### src/rtl/sa_pkg.sv
// Shared constants and helpers for the output-stationary systolic multiplier.
// Defaults, FSM encoding and the out_c packing helper live here.
package sa_pkg;

  localparam int DEF_N      = 4;
  localparam int DEF_DATA_W = 4;
  localparam int DEF_ACC_W  = 10;
  localparam int DEF_K_W    = 8;

  typedef enum logic [1:0] {
    IDLE  = 2'd0,
    LOAD  = 2'd1,
    DRAIN = 2'd2,
    DONE  = 2'd3
  } sa_state_t;

  // LSB of C[i][j] inside the packed out_c bus (row-major, i*N+j).
  function automatic int c_lsb(input int i, input int j, input int n, input int acc_w);
    return (i * n + j) * acc_w;
  endfunction

endpackage

### src/rtl/systolic_matmul_if.sv
// Command, operand stream and result bundle of the systolic multiplier.
// master = producer/consumer side, slave = the multiplier.
interface systolic_matmul_if
  import sa_pkg::*;
#(
  parameter int N      = DEF_N,
  parameter int DATA_W = DEF_DATA_W,
  parameter int ACC_W  = DEF_ACC_W,
  parameter int K_W    = DEF_K_W
);

  logic                    start;
  logic [K_W-1:0]          k_len;
  logic                    acc_mode;
  logic                    busy;
  logic                    in_valid;
  logic                    in_ready;
  logic [N*DATA_W-1:0]     a_col;
  logic [N*DATA_W-1:0]     b_row;
  logic                    out_valid;
  logic                    out_ready;
  logic [N*N*ACC_W-1:0]    out_c;
  logic                    overflow;

  modport master (
    output start, k_len, acc_mode, in_valid, a_col, b_row, out_ready,
    input  busy, in_ready, out_valid, out_c, overflow
  );

  modport slave (
    input  start, k_len, acc_mode, in_valid, a_col, b_row, out_ready,
    output busy, in_ready, out_valid, out_c, overflow
  );

endinterface

### src/rtl/sa_pe.sv
// Systolic PE: saturating unsigned multiply-accumulate, forwards a east and b south.
// One-cycle forwarding latency; holds everything while en is low.
module sa_pe
  import sa_pkg::*;
#(
  parameter int DATA_W = DEF_DATA_W,
  parameter int ACC_W  = DEF_ACC_W
) (
  input  logic              clk,
  input  logic              res,
  input  logic              en,
  input  logic              clr,
  input  logic [DATA_W-1:0] a_in,
  input  logic [DATA_W-1:0] b_in,
  output logic [DATA_W-1:0] a_out,
  output logic [DATA_W-1:0] b_out,
  output logic [ACC_W-1:0]  acc,
  output logic              ovf
);

  logic [2*DATA_W-1:0] prod;
  logic [ACC_W:0]      sum;

  assign prod = {{DATA_W{1'b0}}, a_in} * {{DATA_W{1'b0}}, b_in};
  // One spare bit above the accumulator exposes the saturation condition.
  assign sum  = {1'b0, acc} + {{(ACC_W + 1 - 2*DATA_W){1'b0}}, prod};

  always_ff @(posedge clk or posedge res) begin
    if (res) begin
      a_out <= '0;
      b_out <= '0;
      acc   <= '0;
      ovf   <= 1'b0;
    end else if (clr) begin
      acc   <= '0;
      ovf   <= 1'b0;
    end else if (en) begin
      a_out <= a_in;
      b_out <= b_in;
      if (sum[ACC_W]) begin
        acc <= '1;
        ovf <= 1'b1;
      end else begin
        acc <= sum[ACC_W-1:0];
      end
    end
  end

endmodule

### src/rtl/systolic_matmul.sv
// N x N output-stationary systolic multiplier with input skew and run-control FSM.
// Result valid K+2N-2 advances after start; input stalls and out_ready backpressure hold all state.
module systolic_matmul
  import sa_pkg::*;
#(
  parameter int N      = DEF_N,
  parameter int DATA_W = DEF_DATA_W,
  parameter int ACC_W  = DEF_ACC_W,
  parameter int K_W    = DEF_K_W
) (
  input  logic             clk,
  input  logic             res,
  systolic_matmul_if.slave io
);

  localparam int DC_W = $clog2(2*N);

  sa_state_t       state, nxt;
  logic [K_W-1:0]  k_reg;
  logic [K_W-1:0]  beat;
  logic [DC_W-1:0] dcnt;
  logic            go, clr, adv, feed;
  logic            last_beat, last_drain;

  logic [DATA_W-1:0] a_feed [N];
  logic [DATA_W-1:0] b_feed [N];
  logic [DATA_W-1:0] a_edge [N];
  logic [DATA_W-1:0] b_edge [N];
  logic [DATA_W-1:0] a_h    [N][N+1];
  logic [DATA_W-1:0] b_v    [N+1][N];
  logic [ACC_W-1:0]  acc_v  [N][N];
  logic [N*N-1:0]    ovf_v;

  // A zero-length run is treated as no request at all.
  assign go         = (state == IDLE) && io.start && (io.k_len != '0);
  assign clr        = go && !io.acc_mode;
  assign last_beat  = (beat == k_reg - K_W'(1));
  assign last_drain = (dcnt == DC_W'(2*N - 3));

  always_ff @(posedge clk or posedge res) begin
    if (res) state <= IDLE;
    else     state <= nxt;
  end

  always_comb begin
    nxt = state;
    case (state)
      IDLE:    if (go) nxt = LOAD;
      LOAD:    if (io.in_valid && last_beat) nxt = DRAIN;
      DRAIN:   if (last_drain) nxt = DONE;
      DONE:    if (io.out_ready) nxt = IDLE;
      default: nxt = IDLE;
    endcase
  end

  always_comb begin
    io.busy      = 1'b0;
    io.in_ready  = 1'b0;
    io.out_valid = 1'b0;
    adv          = 1'b0;
    feed         = 1'b0;
    case (state)
      LOAD: begin
        io.busy     = 1'b1;
        io.in_ready = 1'b1;
        feed        = 1'b1;
        adv         = io.in_valid;
      end
      DRAIN: begin
        io.busy = 1'b1;
        adv     = 1'b1;
      end
      DONE: begin
        io.busy      = 1'b1;
        io.out_valid = 1'b1;
      end
      default: ;
    endcase
  end

  always_ff @(posedge clk or posedge res) begin
    if (res) begin
      k_reg <= '0;
      beat  <= '0;
      dcnt  <= '0;
    end else if (go) begin
      k_reg <= io.k_len;
      beat  <= '0;
      dcnt  <= '0;
    end else begin
      if (state == LOAD && io.in_valid) beat <= beat + K_W'(1);
      if (state == DRAIN)               dcnt <= dcnt + DC_W'(1);
    end
  end

  // Row i / column i are delayed by i stages so beat k meets PE(i,j) at advance k+i+j.
  for (genvar i = 0; i < N; i++) begin : g_skew_row
    assign a_feed[i] = feed ? io.a_col[i*DATA_W +: DATA_W] : '0;
    assign b_feed[i] = feed ? io.b_row[i*DATA_W +: DATA_W] : '0;

    if (i == 0) begin : g_direct
      assign a_edge[i] = a_feed[i];
      assign b_edge[i] = b_feed[i];
    end else begin : g_delay
      logic [DATA_W-1:0] a_sr [i];
      logic [DATA_W-1:0] b_sr [i];

      always_ff @(posedge clk or posedge res) begin
        if (res) begin
          for (int s = 0; s < i; s++) begin
            a_sr[s] <= '0;
            b_sr[s] <= '0;
          end
        end else if (adv) begin
          a_sr[0] <= a_feed[i];
          b_sr[0] <= b_feed[i];
          for (int s = 1; s < i; s++) begin
            a_sr[s] <= a_sr[s-1];
            b_sr[s] <= b_sr[s-1];
          end
        end
      end

      assign a_edge[i] = a_sr[i-1];
      assign b_edge[i] = b_sr[i-1];
    end
  end

  for (genvar i = 0; i < N; i++) begin : g_edge
    assign a_h[i][0] = a_edge[i];
    assign b_v[0][i] = b_edge[i];
  end

  for (genvar i = 0; i < N; i++) begin : g_pe_row
    for (genvar j = 0; j < N; j++) begin : g_pe_col
      sa_pe #(
        .DATA_W (DATA_W),
        .ACC_W  (ACC_W)
      ) u_pe (
        .clk   (clk),
        .res   (res),
        .en    (adv),
        .clr   (clr),
        .a_in  (a_h[i][j]),
        .b_in  (b_v[i][j]),
        .a_out (a_h[i][j+1]),
        .b_out (b_v[i+1][j]),
        .acc   (acc_v[i][j]),
        .ovf   (ovf_v[i*N + j])
      );

      assign io.out_c[c_lsb(i, j, N, ACC_W) +: ACC_W] = acc_v[i][j];
    end
  end

  assign io.overflow = |ovf_v;

endmodule

### src/flat_wrapper.sv
// flat-port wrapper written by rule: the top's interface ports become plain ports
module systolic_matmul_flat import sa_pkg::*;
#(
  parameter int N      = DEF_N,
  parameter int DATA_W = DEF_DATA_W,
  parameter int ACC_W  = DEF_ACC_W,
  parameter int K_W    = DEF_K_W
)
  (clk, res, io_start, io_k_len, io_acc_mode, io_in_valid, io_a_col, io_b_row, io_out_ready, io_busy, io_in_ready, io_out_valid, io_out_c, io_overflow);
  systolic_matmul_if #(.N(N), .DATA_W(DATA_W), .ACC_W(ACC_W), .K_W(K_W)) io_i ();
  input  logic clk;
  input  logic res;
  input wire logic [$bits(io_i.start)-1:0] io_start;
  input wire logic [$bits(io_i.k_len)-1:0] io_k_len;
  input wire logic [$bits(io_i.acc_mode)-1:0] io_acc_mode;
  input wire logic [$bits(io_i.in_valid)-1:0] io_in_valid;
  input wire logic [$bits(io_i.a_col)-1:0] io_a_col;
  input wire logic [$bits(io_i.b_row)-1:0] io_b_row;
  input wire logic [$bits(io_i.out_ready)-1:0] io_out_ready;
  output wire logic [$bits(io_i.busy)-1:0] io_busy;
  output wire logic [$bits(io_i.in_ready)-1:0] io_in_ready;
  output wire logic [$bits(io_i.out_valid)-1:0] io_out_valid;
  output wire logic [$bits(io_i.out_c)-1:0] io_out_c;
  output wire logic [$bits(io_i.overflow)-1:0] io_overflow;
  assign io_i.start = io_start;
  assign io_i.k_len = io_k_len;
  assign io_i.acc_mode = io_acc_mode;
  assign io_i.in_valid = io_in_valid;
  assign io_i.a_col = io_a_col;
  assign io_i.b_row = io_b_row;
  assign io_i.out_ready = io_out_ready;
  assign io_busy = io_i.busy;
  assign io_in_ready = io_i.in_ready;
  assign io_out_valid = io_i.out_valid;
  assign io_out_c = io_i.out_c;
  assign io_overflow = io_i.overflow;
  systolic_matmul #(.N(N), .DATA_W(DATA_W), .ACC_W(ACC_W), .K_W(K_W)) u_core (.clk(clk), .res(res), .io(io_i));
endmodule
### config.mk
export PLATFORM = ihp-sg13g2
export DESIGN_NAME = systolic_matmul_flat
export DESIGN_NICKNAME = d
export VERILOG_FILES = /design/src/rtl/sa_pkg.sv /design/src/rtl/systolic_matmul_if.sv /design/src/rtl/sa_pe.sv /design/src/rtl/systolic_matmul.sv /design/src/flat_wrapper.sv
export SDC_FILE = /design/constraint.sdc
export NUM_CORES = 1
export LEC_CHECK = 0
export BUFFER_PORTS_ARGS = -buffer_cell sg13g2_buf_1
export CORE_AREA = 24 24 417 420
export CTS_CLUSTER_DIAMETER = 150
export DETAILED_ROUTE_END_ITERATION = 10
export DIE_AREA = 0 0 441 444
export PLACE_DENSITY = 0.67
export SLEW_MARGIN = 15
export SYNTH_ARGS = -nofsm -noshare
export SYNTH_HDL_FRONTEND = slang
export SYNTH_SLANG_ARGS = --single-unit
### constraint.sdc
create_clock -name clk -period 9.3 [get_ports clk]
set_input_delay 1.86 -clock clk [delete_from_list [all_inputs] [get_ports clk]]
set_output_delay 1.86 -clock clk [all_outputs]
set_load 0.01 [all_outputs]
==> results of run 1 <==
-- cells in the mapped netlist (92+ instances only) --
master / instances / area (um^2)
buf_4: 93 / 1350
xnor2_1: 302 / 4384
nand3b_1: 95 / 1207
nor2_1: 288 / 2090
buf_1: 374 / 2714
a21o_1: 123 / 1562
xor2_1: 101 / 1466
a22oi_1: 195 / 2115
nand2_1: 548 / 3977
inv_1: 249 / 1355
nand2b_1: 132 / 1198
a21oi_1: 290 / 2631
o21ai_1: 543 / 4926
nand3_1: 167 / 1515
nor3_1: 124 / 1125
and2_1: 136 / 1234
dfrbpq_1: 341 / 16710
buf_2: 172 / 1560
nor2b_1: 100 / 907.2
a221oi_1: 92 / 1335
-- critical path, stage by stage --
cell	delay (ns)
buf_1	0.06
buf_1	0.16
buf_1	0.18
a22oi_1	0.10
o21ai_1	0.15
nand2_1	0.16
nor3_1	0.15
a22oi_1	0.13
and3_1	0.14
nor4_1	0.18
o21ai_1	0.14
nand3_1	0.06
a21oi_1	0.10
o21ai_1	0.20
nand4_1	0.18
buf_1	0.17
o21ai_1	0.07
-- per-layer routing --
layer | up-vias | routed length [um] | GRT usage
Metal1 | 16670 | - | -
Metal2 | 14720 | 70930 | 0.2146
Metal3 | 837 | 59170 | 0.1359
Metal4 | 15 | 4350 | 0.0002992
Metal5 | - | 26 | 0
-- path summary, 6_finish.rpt --
check	startpoint	to	slack, ns	depth (start not counted)
max	io_b_row[2]	u_core.g_pe_row[0].g_pe_col[0].u_pe.acc[0]	5.25	17
min	u_core.g_pe_row[2].g_pe_col[2].u_pe.a_out[0]	u_core.g_pe_row[2].g_pe_col[2].u_pe.a_out[0]	0.28	2
max reg2reg	u_core.g_pe_row[1].g_pe_col[1].u_pe.b_out[2]	u_core.g_pe_row[2].g_pe_col[1].u_pe.acc[7]	5.94	13
min reg2reg	u_core.g_pe_row[2].g_pe_col[2].u_pe.a_out[0]	u_core.g_pe_row[2].g_pe_col[2].u_pe.a_out[0]	0.28	2
max in group asynchronous	res	u_core.g_pe_row[3].g_pe_col[2].u_pe.acc[6]	5.66	9
min in group asynchronous	res	u_core.g_pe_row[2].g_pe_col[1].u_pe.acc[3]	1.89	2
-- stage by stage --
stage | hold slack [ns] | cell area, um^2 | utilization | setup WS, ns
after floorplan | 0.2626 | 61240 | - | 1.488
after global placement | 0.2769 | 59140 | 0.3831 | 5.047
after detailed placement | 0.2827 | 59140 | 0.3831 | 5.009
after CTS | 0.2915 | 61750 | 0.4000 | 5.364
after global routing | 0.3025 | 61750 | 0.4000 | 5.112
final | 0.2847 | 61750 | 0.4000 | 5.245
-- logic make-up after synthesis --
| kind of cell | after synthesis | synth area share |
|---|---|---|
| muxes | 85 | 0.02519 |
| buffers and inverters | 929 | 0.1292 |
| xor gates and xnor gates | 403 | 0.09553 |
| DFF | 341 | 0.2728 |
| AOI/OAI and AO/OA | 1249 | 0.2067 |
| and+or+nand+nor | 1886 | 0.2705 |
-- power by group through the flow --
| stage | clock network (mW) | registers [mW] | logic [mW] |
|---|---|---|---|
| 5_1_grt | 1.44 | 3.41 | 5.10 |
| 3_3_place_gp | 0 | 3.34 | 4.47 |
| 2_1_floorplan | 0 | 3.04 | 4.15 |
| 6_report | 1.37 | 3.33 | 4.59 |
| 3_5_place_dp | 0 | 3.35 | 4.56 |
| 4_1_cts | 1.38 | 3.34 | 4.58 |
-- layout make-up --
type                            count  area [um^2]  share of cell area
Sequential cell                   341        16710              0.2705
Multi-Input combinational cell   3623        36620              0.5931
Inverter                          251         1370             0.02218
Timing Repair Buffer              612         4442             0.07193
Clock buffer                       58         2609             0.04225
-- cells in the final DEF, fill, tap and decap left out, drive strengths merged --
cell and instances:
nor2b 100, and4 15, nand2 555, nor2 290, or3 15, or2 77
inv 251, and2 136, a221oi 92, a22oi 195, a21o 124, nand4 78
xnor2 302, o21ai 543, mux2 85, a21oi 295, or4 12, nand3 167
buf 670, nor4 47, xor2 101, and3 38, nor3 128, dfrbpq 341
nand2b 133, nand3b 95
==> flow_summary.yaml, run 1 <==
floorplanning:
  io_pins: 210
  die_h_um: 444
  tap_cells: 0
  core_um2: 154400
  start_util: 0.3968
  die-area_um2: 195800
  rows: 104
  die_x_um: 441
grt:
  grt_usage: 0.08577
  antenna_found_initial: 0
  overflow: 0
  grt_pass1_vias: 30360
  grt_pass1_wl_um: 205200
  grt_max_degree: 9
final_layout:
  largest_register_ffs: 160
  syn2layout_area_growth_pct: 0.8267
  n_antenna_cell: 0
  drive_above_1_share: 0.01658
  nFillCells: 9954
  largestRegisters: "u_core.g_pe_row.g_pe_col.u_pe.acc x160, u_core.g_pe_row.g_pe_col.u_pe.a_out x48, u_core.g_pe_row.g_pe_col.u_pe.b_out x48"
  fin_cells: 4885
  layout.nets: 4927
  largest_register: "u_core.g_pe_row.g_pe_col.u_pe.acc"
power:
  clkPwrFrac: 0.148
  power_leakage_nw: 6030
  total_power_mw: 9.294
  p_comb_frac: 0.494
  p_int_mw: 5.565
  ir_drop_v: 0.005227
  p_seq_frac: 0.358
  sw_frac_of_total: 0.4006
  p_switching_mw: 3.723
  powerDensity_nw_per_um2: 150.5
logic_synthesis:
  synth_area_um2: 61240
  syn_inst: 4893
  ys_ff_latch: 341
  ys_dominant_reg_cell: "dfrbpq_1"
  yosysWarnings: 1
  syn-num-nets: 4939
  synth_cell_types: 37
  syn_avg_cell_area_um2: 12.52
  yosysSeqAreaShare: 0.2728
cts:
  clock_sinks: 341
  cts_hold_buf: 0
  htreeDepth: 3
  cts_buffers: 52
  clock_latency_ns: 0.29
  cts_tree: "built"
  cts-root-buf: "buf_16"
  clk_path_buf_depth: 3
  postCtsSetupBuffers: 0
  post_cts_resized: 0
  clkSlewWorstSetupHoldPaths_ns: 0.03
sta:
  worst_pin_slew_ns: 0.4859
  hold_viol: 0
  tns_ns: 0
  timing.fmax_mhz: 246.6
  slew-limit-headroom: 0.8062
  slew_violations: 0
  rsz0062_at_grt: "false"
  fin_skew_ns: 0.01031
  finalCritPeriodShare: 0.4360
  min_period_ns: 4.055
  drv_fanout: 0
  finalSetupViolations: 0
drt:
  drc: 0
  routedWlPerCell_um: 27.53
  first_pass_iters: 5
  routed_wl_um: 134500
  initialDrtViolationCount: 2240
  viasPerCell: 6.601
  num_vias: 32250
  detail-route-antenna-nets: 0
placed_design:
  dp_cells: 4827
  dp_hpwl_um: 108200
  io_buffers: 209
  gp_congestion: 0.5116
outcome:
  status: "completed"
setup_path:
  crit_type: "in2reg"
  critPathRequiredTime_ns: 9.45
  crit_arrival_ns: 4.20
  endpoint_kind: "flip-flop"
  critPathLaunchType: "input port"
  critPathMaxFanout: 8
worst_hold_path:
  hp-class: "reg2reg"
run:
  max_cap_violations: 0
Note: power is estimated with default switching activity, not from simulation.
==> run 2, diff against run 1 <==
==> constraint.sdc (replaced) <==
create_clock -name clk -period 4.1 [get_ports clk]
set_input_delay 0.82 -clock clk [delete_from_list [all_inputs] [get_ports clk]]
set_output_delay 0.82 -clock clk [all_outputs]
set_load 0.01 [all_outputs]
==> run 2 against run 1 <==
First-iteration DRC count decreased by 15%. Non-clock buffer count grew 13. Critical path depth down 2. Largest cell class unchanged.
==> flow_summary.yaml, run 2 (same netlist as run 1, synthesis figures left out) <==
outcome:
  status: "completed"
cts:
  clk_path_buf_depth: 3
  cts_buffers: 52
  clock_latency_ns: 0.29
  clock_sinks: 341
  cts_tree: "built"
  cts_hold_buf: 0
  cts-root-buf: "buf_16"
  clkSlewWorstSetupHoldPaths_ns: 0.03
  htreeDepth: 3
  post_cts_resized: 0
  postCtsSetupBuffers: 0
final_layout:
  largestRegisters: "u_core.g_pe_row.g_pe_col.u_pe.acc x160, u_core.g_pe_row.g_pe_col.u_pe.a_out x48, u_core.g_pe_row.g_pe_col.u_pe.b_out x48"
  layout.nets: 4940
  fin_cells: 4898
  largest_register: "u_core.g_pe_row.g_pe_col.u_pe.acc"
  largest_register_ffs: 160
  final_cell_mix: "616 x buf_1, 548 x nand2_1, 543 x o21ai_1, 341 x dfrbpq_1, 302 x xnor2_1"
  n_antenna_cell: 0
  drive_above_1_share: 0.01858
  syn2layout_area_growth_pct: 1.034
  layout_commonest_cell: "buf_1"
power:
  ir_drop_v: 0.01127
  power_leakage_nw: 6033
  powerDensity_nw_per_um2: 341.7
floorplanning:
  die_h_um: 444
  tap_cells: 0
  die-area_um2: 195800
  core_um2: 154400
  die_x_um: 441
  rows: 104
  start_util: 0.3968
  io_pins: 210
grt:
  grt_pass1_vias: 30870
  grt_max_degree: 9
  grt_usage: 0.08664
  antenna_found_initial: 0
  grt_pass1_wl_um: 207300
  overflow: 0
drt:
  drc: 0
  num_vias: 32270
  first_pass_iters: 5
  routedWlPerCell_um: 27.58
  routed_wl_um: 135100
  initialDrtViolationCount: 1893
  detail-route-antenna-nets: 0
  viasPerCell: 6.589
setup_path:
  critPathLaunchType: "flip-flop"
  path_cells: "buf_1 -> buf_1 -> nand2_1 -> or2_1 -> nand3_1 -> o21ai_1 -> nand2_1 -> nand3b_1 -> a221oi_1 -> a21oi_1 -> nor3_1 -> nand2_1 -> a221oi_1 -> or2_1 -> nand4_1"
  crit_arrival_ns: 3.32
  timing.rr.end: "u_core.g_pe_row[2].g_pe_col[1].u_pe.acc[7]"
  crit_family: "simple AND/OR/NAND/NOR gates"
  r2r_slack_ns: 0.93
  critPathMaxFanout: 8
  cpMaxStageDelayCell: "a221oi_1"
  rr_worst_depth: 15
  endpoint_kind: "flip-flop"
  crit_type: "reg2reg"
  path_buf_inv: 2
  crit_top_cell: "nand2_1"
  max_stage_delay_ns: 0.39
  critPathLaunch: "u_core.g_pe_row[2].g_pe_col[0].u_pe.a_out[1]"
  critPathRequiredTime_ns: 4.25
  reg2reg_from: "u_core.g_pe_row[2].g_pe_col[0].u_pe.a_out[1]"
run:
  max_cap_violations: 0
sta:
  min_period_ns: 3.173
  tns_ns: 0
  worst_pin_slew_ns: 0.6248
  drv_fanout: 0
  slew_violations: 0
  slew-limit-headroom: 0.7508
  timing.fmax_mhz: 315.1
  fin_skew_ns: 0.01157
  finalCritPeriodShare: 0.7739
  rsz0062_at_grt: "false"
  hold_viol: 0
  finalSetupViolations: 0
  holdWs_ns: 0.2821
placed_design:
  io_buffers: 209
  dp_hpwl_um: 108300
  gp_congestion: 0.5082
  dp_cells: 4840
worst_hold_path:
  hold_start: "u_core.g_pe_row[2].g_pe_col[1].u_pe.a_out[1]"
  hp-class: "reg2reg"
  holdPathEnd: "u_core.g_pe_row[2].g_pe_col[1].u_pe.a_out[1]"
  min_delay_path_depth: 2
## run 2: worst max path at each step
stage,end,cells past startpoint
after CTS,u_core.g_pe_row[2].g_pe_col[1].u_pe.acc[7],15
after detailed placement,u_core.g_pe_row[0].g_pe_col[0].u_pe.acc[6],16
after floorplan,u_core.a_edge[0],1
final,u_core.g_pe_row[2].g_pe_col[1].u_pe.acc[7],15
after global routing,u_core.g_pe_row[2].g_pe_col[1].u_pe.acc[7],15
after global placement,u_core.g_pe_row[0].g_pe_col[0].u_pe.acc[7],16
## run 2: where the power goes
| part | total (mW) | internal, mW | switching, mW |
|---|---|---|---|
| clock | 3.14 | 2.04 | 1.10 |
| combinational | 10.5 | 4.25 | 6.26 |
| sequential | 7.50 | 6.36 | 1.13 |
| total | 21.1 | 12.7 | 8.48 |
## run 2: worst min-delay path, stage by stage, from the launching register on
cell	delay (ns)
dfrbpq_1	0.17
nand2_1	0.04
o21ai_1	0.04
## run 2: routing by layer
layer   up-vias  GRT usage  routed length [um]
Metal1    16700          -                   -
Metal2    14790     0.2121               70240
Metal3      781     0.1400               60300
Metal4        6   0.001517                4528
Metal5        -          0                  23
## run 2: layout make-up
type,instances,area (um^2)
clock buffer,58,2609
fill,9878,92480
inverter,251,1372
multi-input combinational,3623,36620
sequential,341,16710
timing repair buffer,625,4567
## run 2: stage by stage
step	utilization	setup WS, ns	area [um^2]	power, mW
floorplan	-	0.1742	61240	16.24
global placement	0.3840	0.8349	59270	17.76
detailed placement	0.3840	0.7733	59270	17.98
CTS	0.4009	0.9602	61870	21.16
global route	0.4009	0.6056	61870	22.64
finish	0.4009	0.9268	61870	21.14
==> run 3, diff against run 2 <==
==> constraint.sdc (replaced) <==
create_clock -name clk -period 3.3 [get_ports clk]
set_input_delay 0.66 -clock clk [delete_from_list [all_inputs] [get_ports clk]]
set_output_delay 0.66 -clock clk [all_outputs]
set_load 0.01 [all_outputs]
==> run 3 against run 2 <==
Design area is 0.29% higher. Highest routed layer unchanged. Combinational power increased by 25%. Global-route usage grew 0.056 points.
==> flow_summary.yaml, run 3 (same netlist as run 1, synthesis figures left out) <==
outcome:
  status: "completed"
setup_path:
  endpoint_kind: "flip-flop"
  critPathMaxFanout: 8
  critPathRequiredTime_ns: 3.46
  crit_arrival_ns: 3.12
  critPathLaunchType: "flip-flop"
  crit_type: "reg2reg"
final_layout:
  drive_above_1_share: 0.02299
  final_cell_mix: "609 x buf_1, 548 x nand2_1, 543 x o21ai_1, 341 x dfrbpq_1, 302 x xnor2_1"
  syn2layout_area_growth_pct: 1.330
  final_util: 0.4020
  layout_commonest_cell: "buf_1"
  layout.nets: 4956
  largest_register: "u_core.g_pe_row.g_pe_col.u_pe.acc"
  largest_register_ffs: 160
  largestRegisters: "u_core.g_pe_row.g_pe_col.u_pe.acc x160, u_core.g_pe_row.g_pe_col.u_pe.a_out x48, u_core.g_pe_row.g_pe_col.u_pe.b_out x48"
  n_antenna_cell: 0
  fin_area_um2: 62060
  fin_cells: 4916
power:
  power_leakage_nw: 6007
  total_power_mw: 26.29
  ir_drop_v: 0.01895
  powerDensity_nw_per_um2: 423.6
sta:
  timing.fmax_mhz: 336.9
  hold_viol: 0
  slew_violations: 0
  finalSetupViolations: 0
  rsz0062_at_grt: "false"
  slew-limit-headroom: 0.7880
  fin_ws_ns: 0.3322
  worst_pin_slew_ns: 0.5315
  min_period_ns: 2.968
  fin_skew_ns: 0.006969
  drv_fanout: 0
  finalCritPeriodShare: 0.8993
  tns_ns: 0
  holdWs_ns: 0.2791
placed_design:
  postPlaceCellArea_um2: 59450
  gp_congestion: 0.5219
  dp_cells: 4856
  pre_cts_ws_ns: 0.2531
  dp_hpwl_um: 109700
  io_buffers: 209
cts:
  cts-root-buf: "buf_16"
  clock_sinks: 341
  clk_path_buf_depth: 3
  clkSlewWorstSetupHoldPaths_ns: 0.03
  post_cts_resized: 0
  cts_hold_buf: 0
  htreeDepth: 3
  cts_tree: "built"
  clock_latency_ns: 0.29
  cts_buffers: 52
  postCtsSetupBuffers: 0
drt:
  detail-route-antenna-nets: 0
  num_vias: 32460
  viasPerCell: 6.603
  initialDrtViolationCount: 1776
  first_pass_iters: 6
  routed_wl_um: 136000
  drc: 0
  routedWlPerCell_um: 27.66
run:
  max_cap_violations: 0
grt:
  grt_usage: 0.08720
  overflow: 0
  grt_pass1_vias: 30980
  grt_max_degree: 9
  grt_pass1_wl_um: 209000
  antenna_found_initial: 0
floorplanning:
  io_pins: 210
  die_h_um: 444
  start_util: 0.3968
  tap_cells: 0
  core_um2: 154400
  rows: 104
  die_x_um: 441
  die-area_um2: 195800
worst_hold_path:
  hp-class: "reg2reg"
## run 3: cell count changes in the layout (fill, tap and decap cells not counted)
cell	change
buf_2	+18
buf_1	-7
buf_4	+5
buf_8	-1
inv_1	+3
inv_2	-1
inv_4	+1
## run 3: final timing paths
check	cells after the start	start	slack (ns)	end
worst min register to register	2	u_core.g_pe_row[2].g_pe_col[1].u_pe.a_out[1]	0.28	u_core.g_pe_row[2].g_pe_col[1].u_pe.a_out[1]
worst max register to register	14	u_core.g_pe_row[1].g_pe_col[1].u_pe.b_out[1]	0.33	u_core.g_pe_row[2].g_pe_col[1].u_pe.acc[7]
min in group asynchronous	3	res	0.81	u_core.g_pe_row[0].g_pe_col[1].u_pe.acc[8]
worst max-delay path	14	u_core.g_pe_row[1].g_pe_col[1].u_pe.b_out[1]	0.33	u_core.g_pe_row[2].g_pe_col[1].u_pe.acc[7]
worst min-delay path	2	u_core.g_pe_row[2].g_pe_col[1].u_pe.a_out[1]	0.28	u_core.g_pe_row[2].g_pe_col[1].u_pe.a_out[1]
max in group asynchronous	6	res	1.74	u_core.g_pe_row[0].g_pe_col[3].u_pe.acc[8]
## run 3: critical path, stage by stage, from the launching register on
cell,delay [ns]
dfrbpq_1,0.21
buf_1,0.17
inv_1,0.15
a21o_1,0.15
a221oi_1,0.27
nor3_1,0.18
nand2_1,0.09
nand3b_1,0.12
a221oi_1,0.34
a21oi_1,0.09
nor3_1,0.27
o21ai_1,0.10
a221oi_1,0.32
or2_1,0.26
nand4_1,0.11
## run 3: final cells by class
class | count | area [um^2]
repair buffers | 641 | 4752
fillers | 9927 | 92300
clock buffers | 57 | 2586
flip-flops and latches | 341 | 16710
clock inverters | 3 | 16.33
multi-input cells | 3623 | 36620
inverters | 251 | 1375
## run 3: where the power goes
part | internal (mW) | total [mW] | switching [mW]
clock | 2.51 | 3.88 | 1.36
combinational | 5.33 | 13.1 | 7.73
sequential | 7.91 | 9.35 | 1.45
total | 15.7 | 26.3 | 10.5
## run 3: per-layer routing
metal / routed length, um / vias up / GRT usage
Metal5: 7 / - / 0
Metal4: 5034 / 4 / 0.001090
Metal3: 60880 / 926 / 0.1405
Metal2: 70040 / 14790 / 0.2145
Metal1: - / 16740 / -
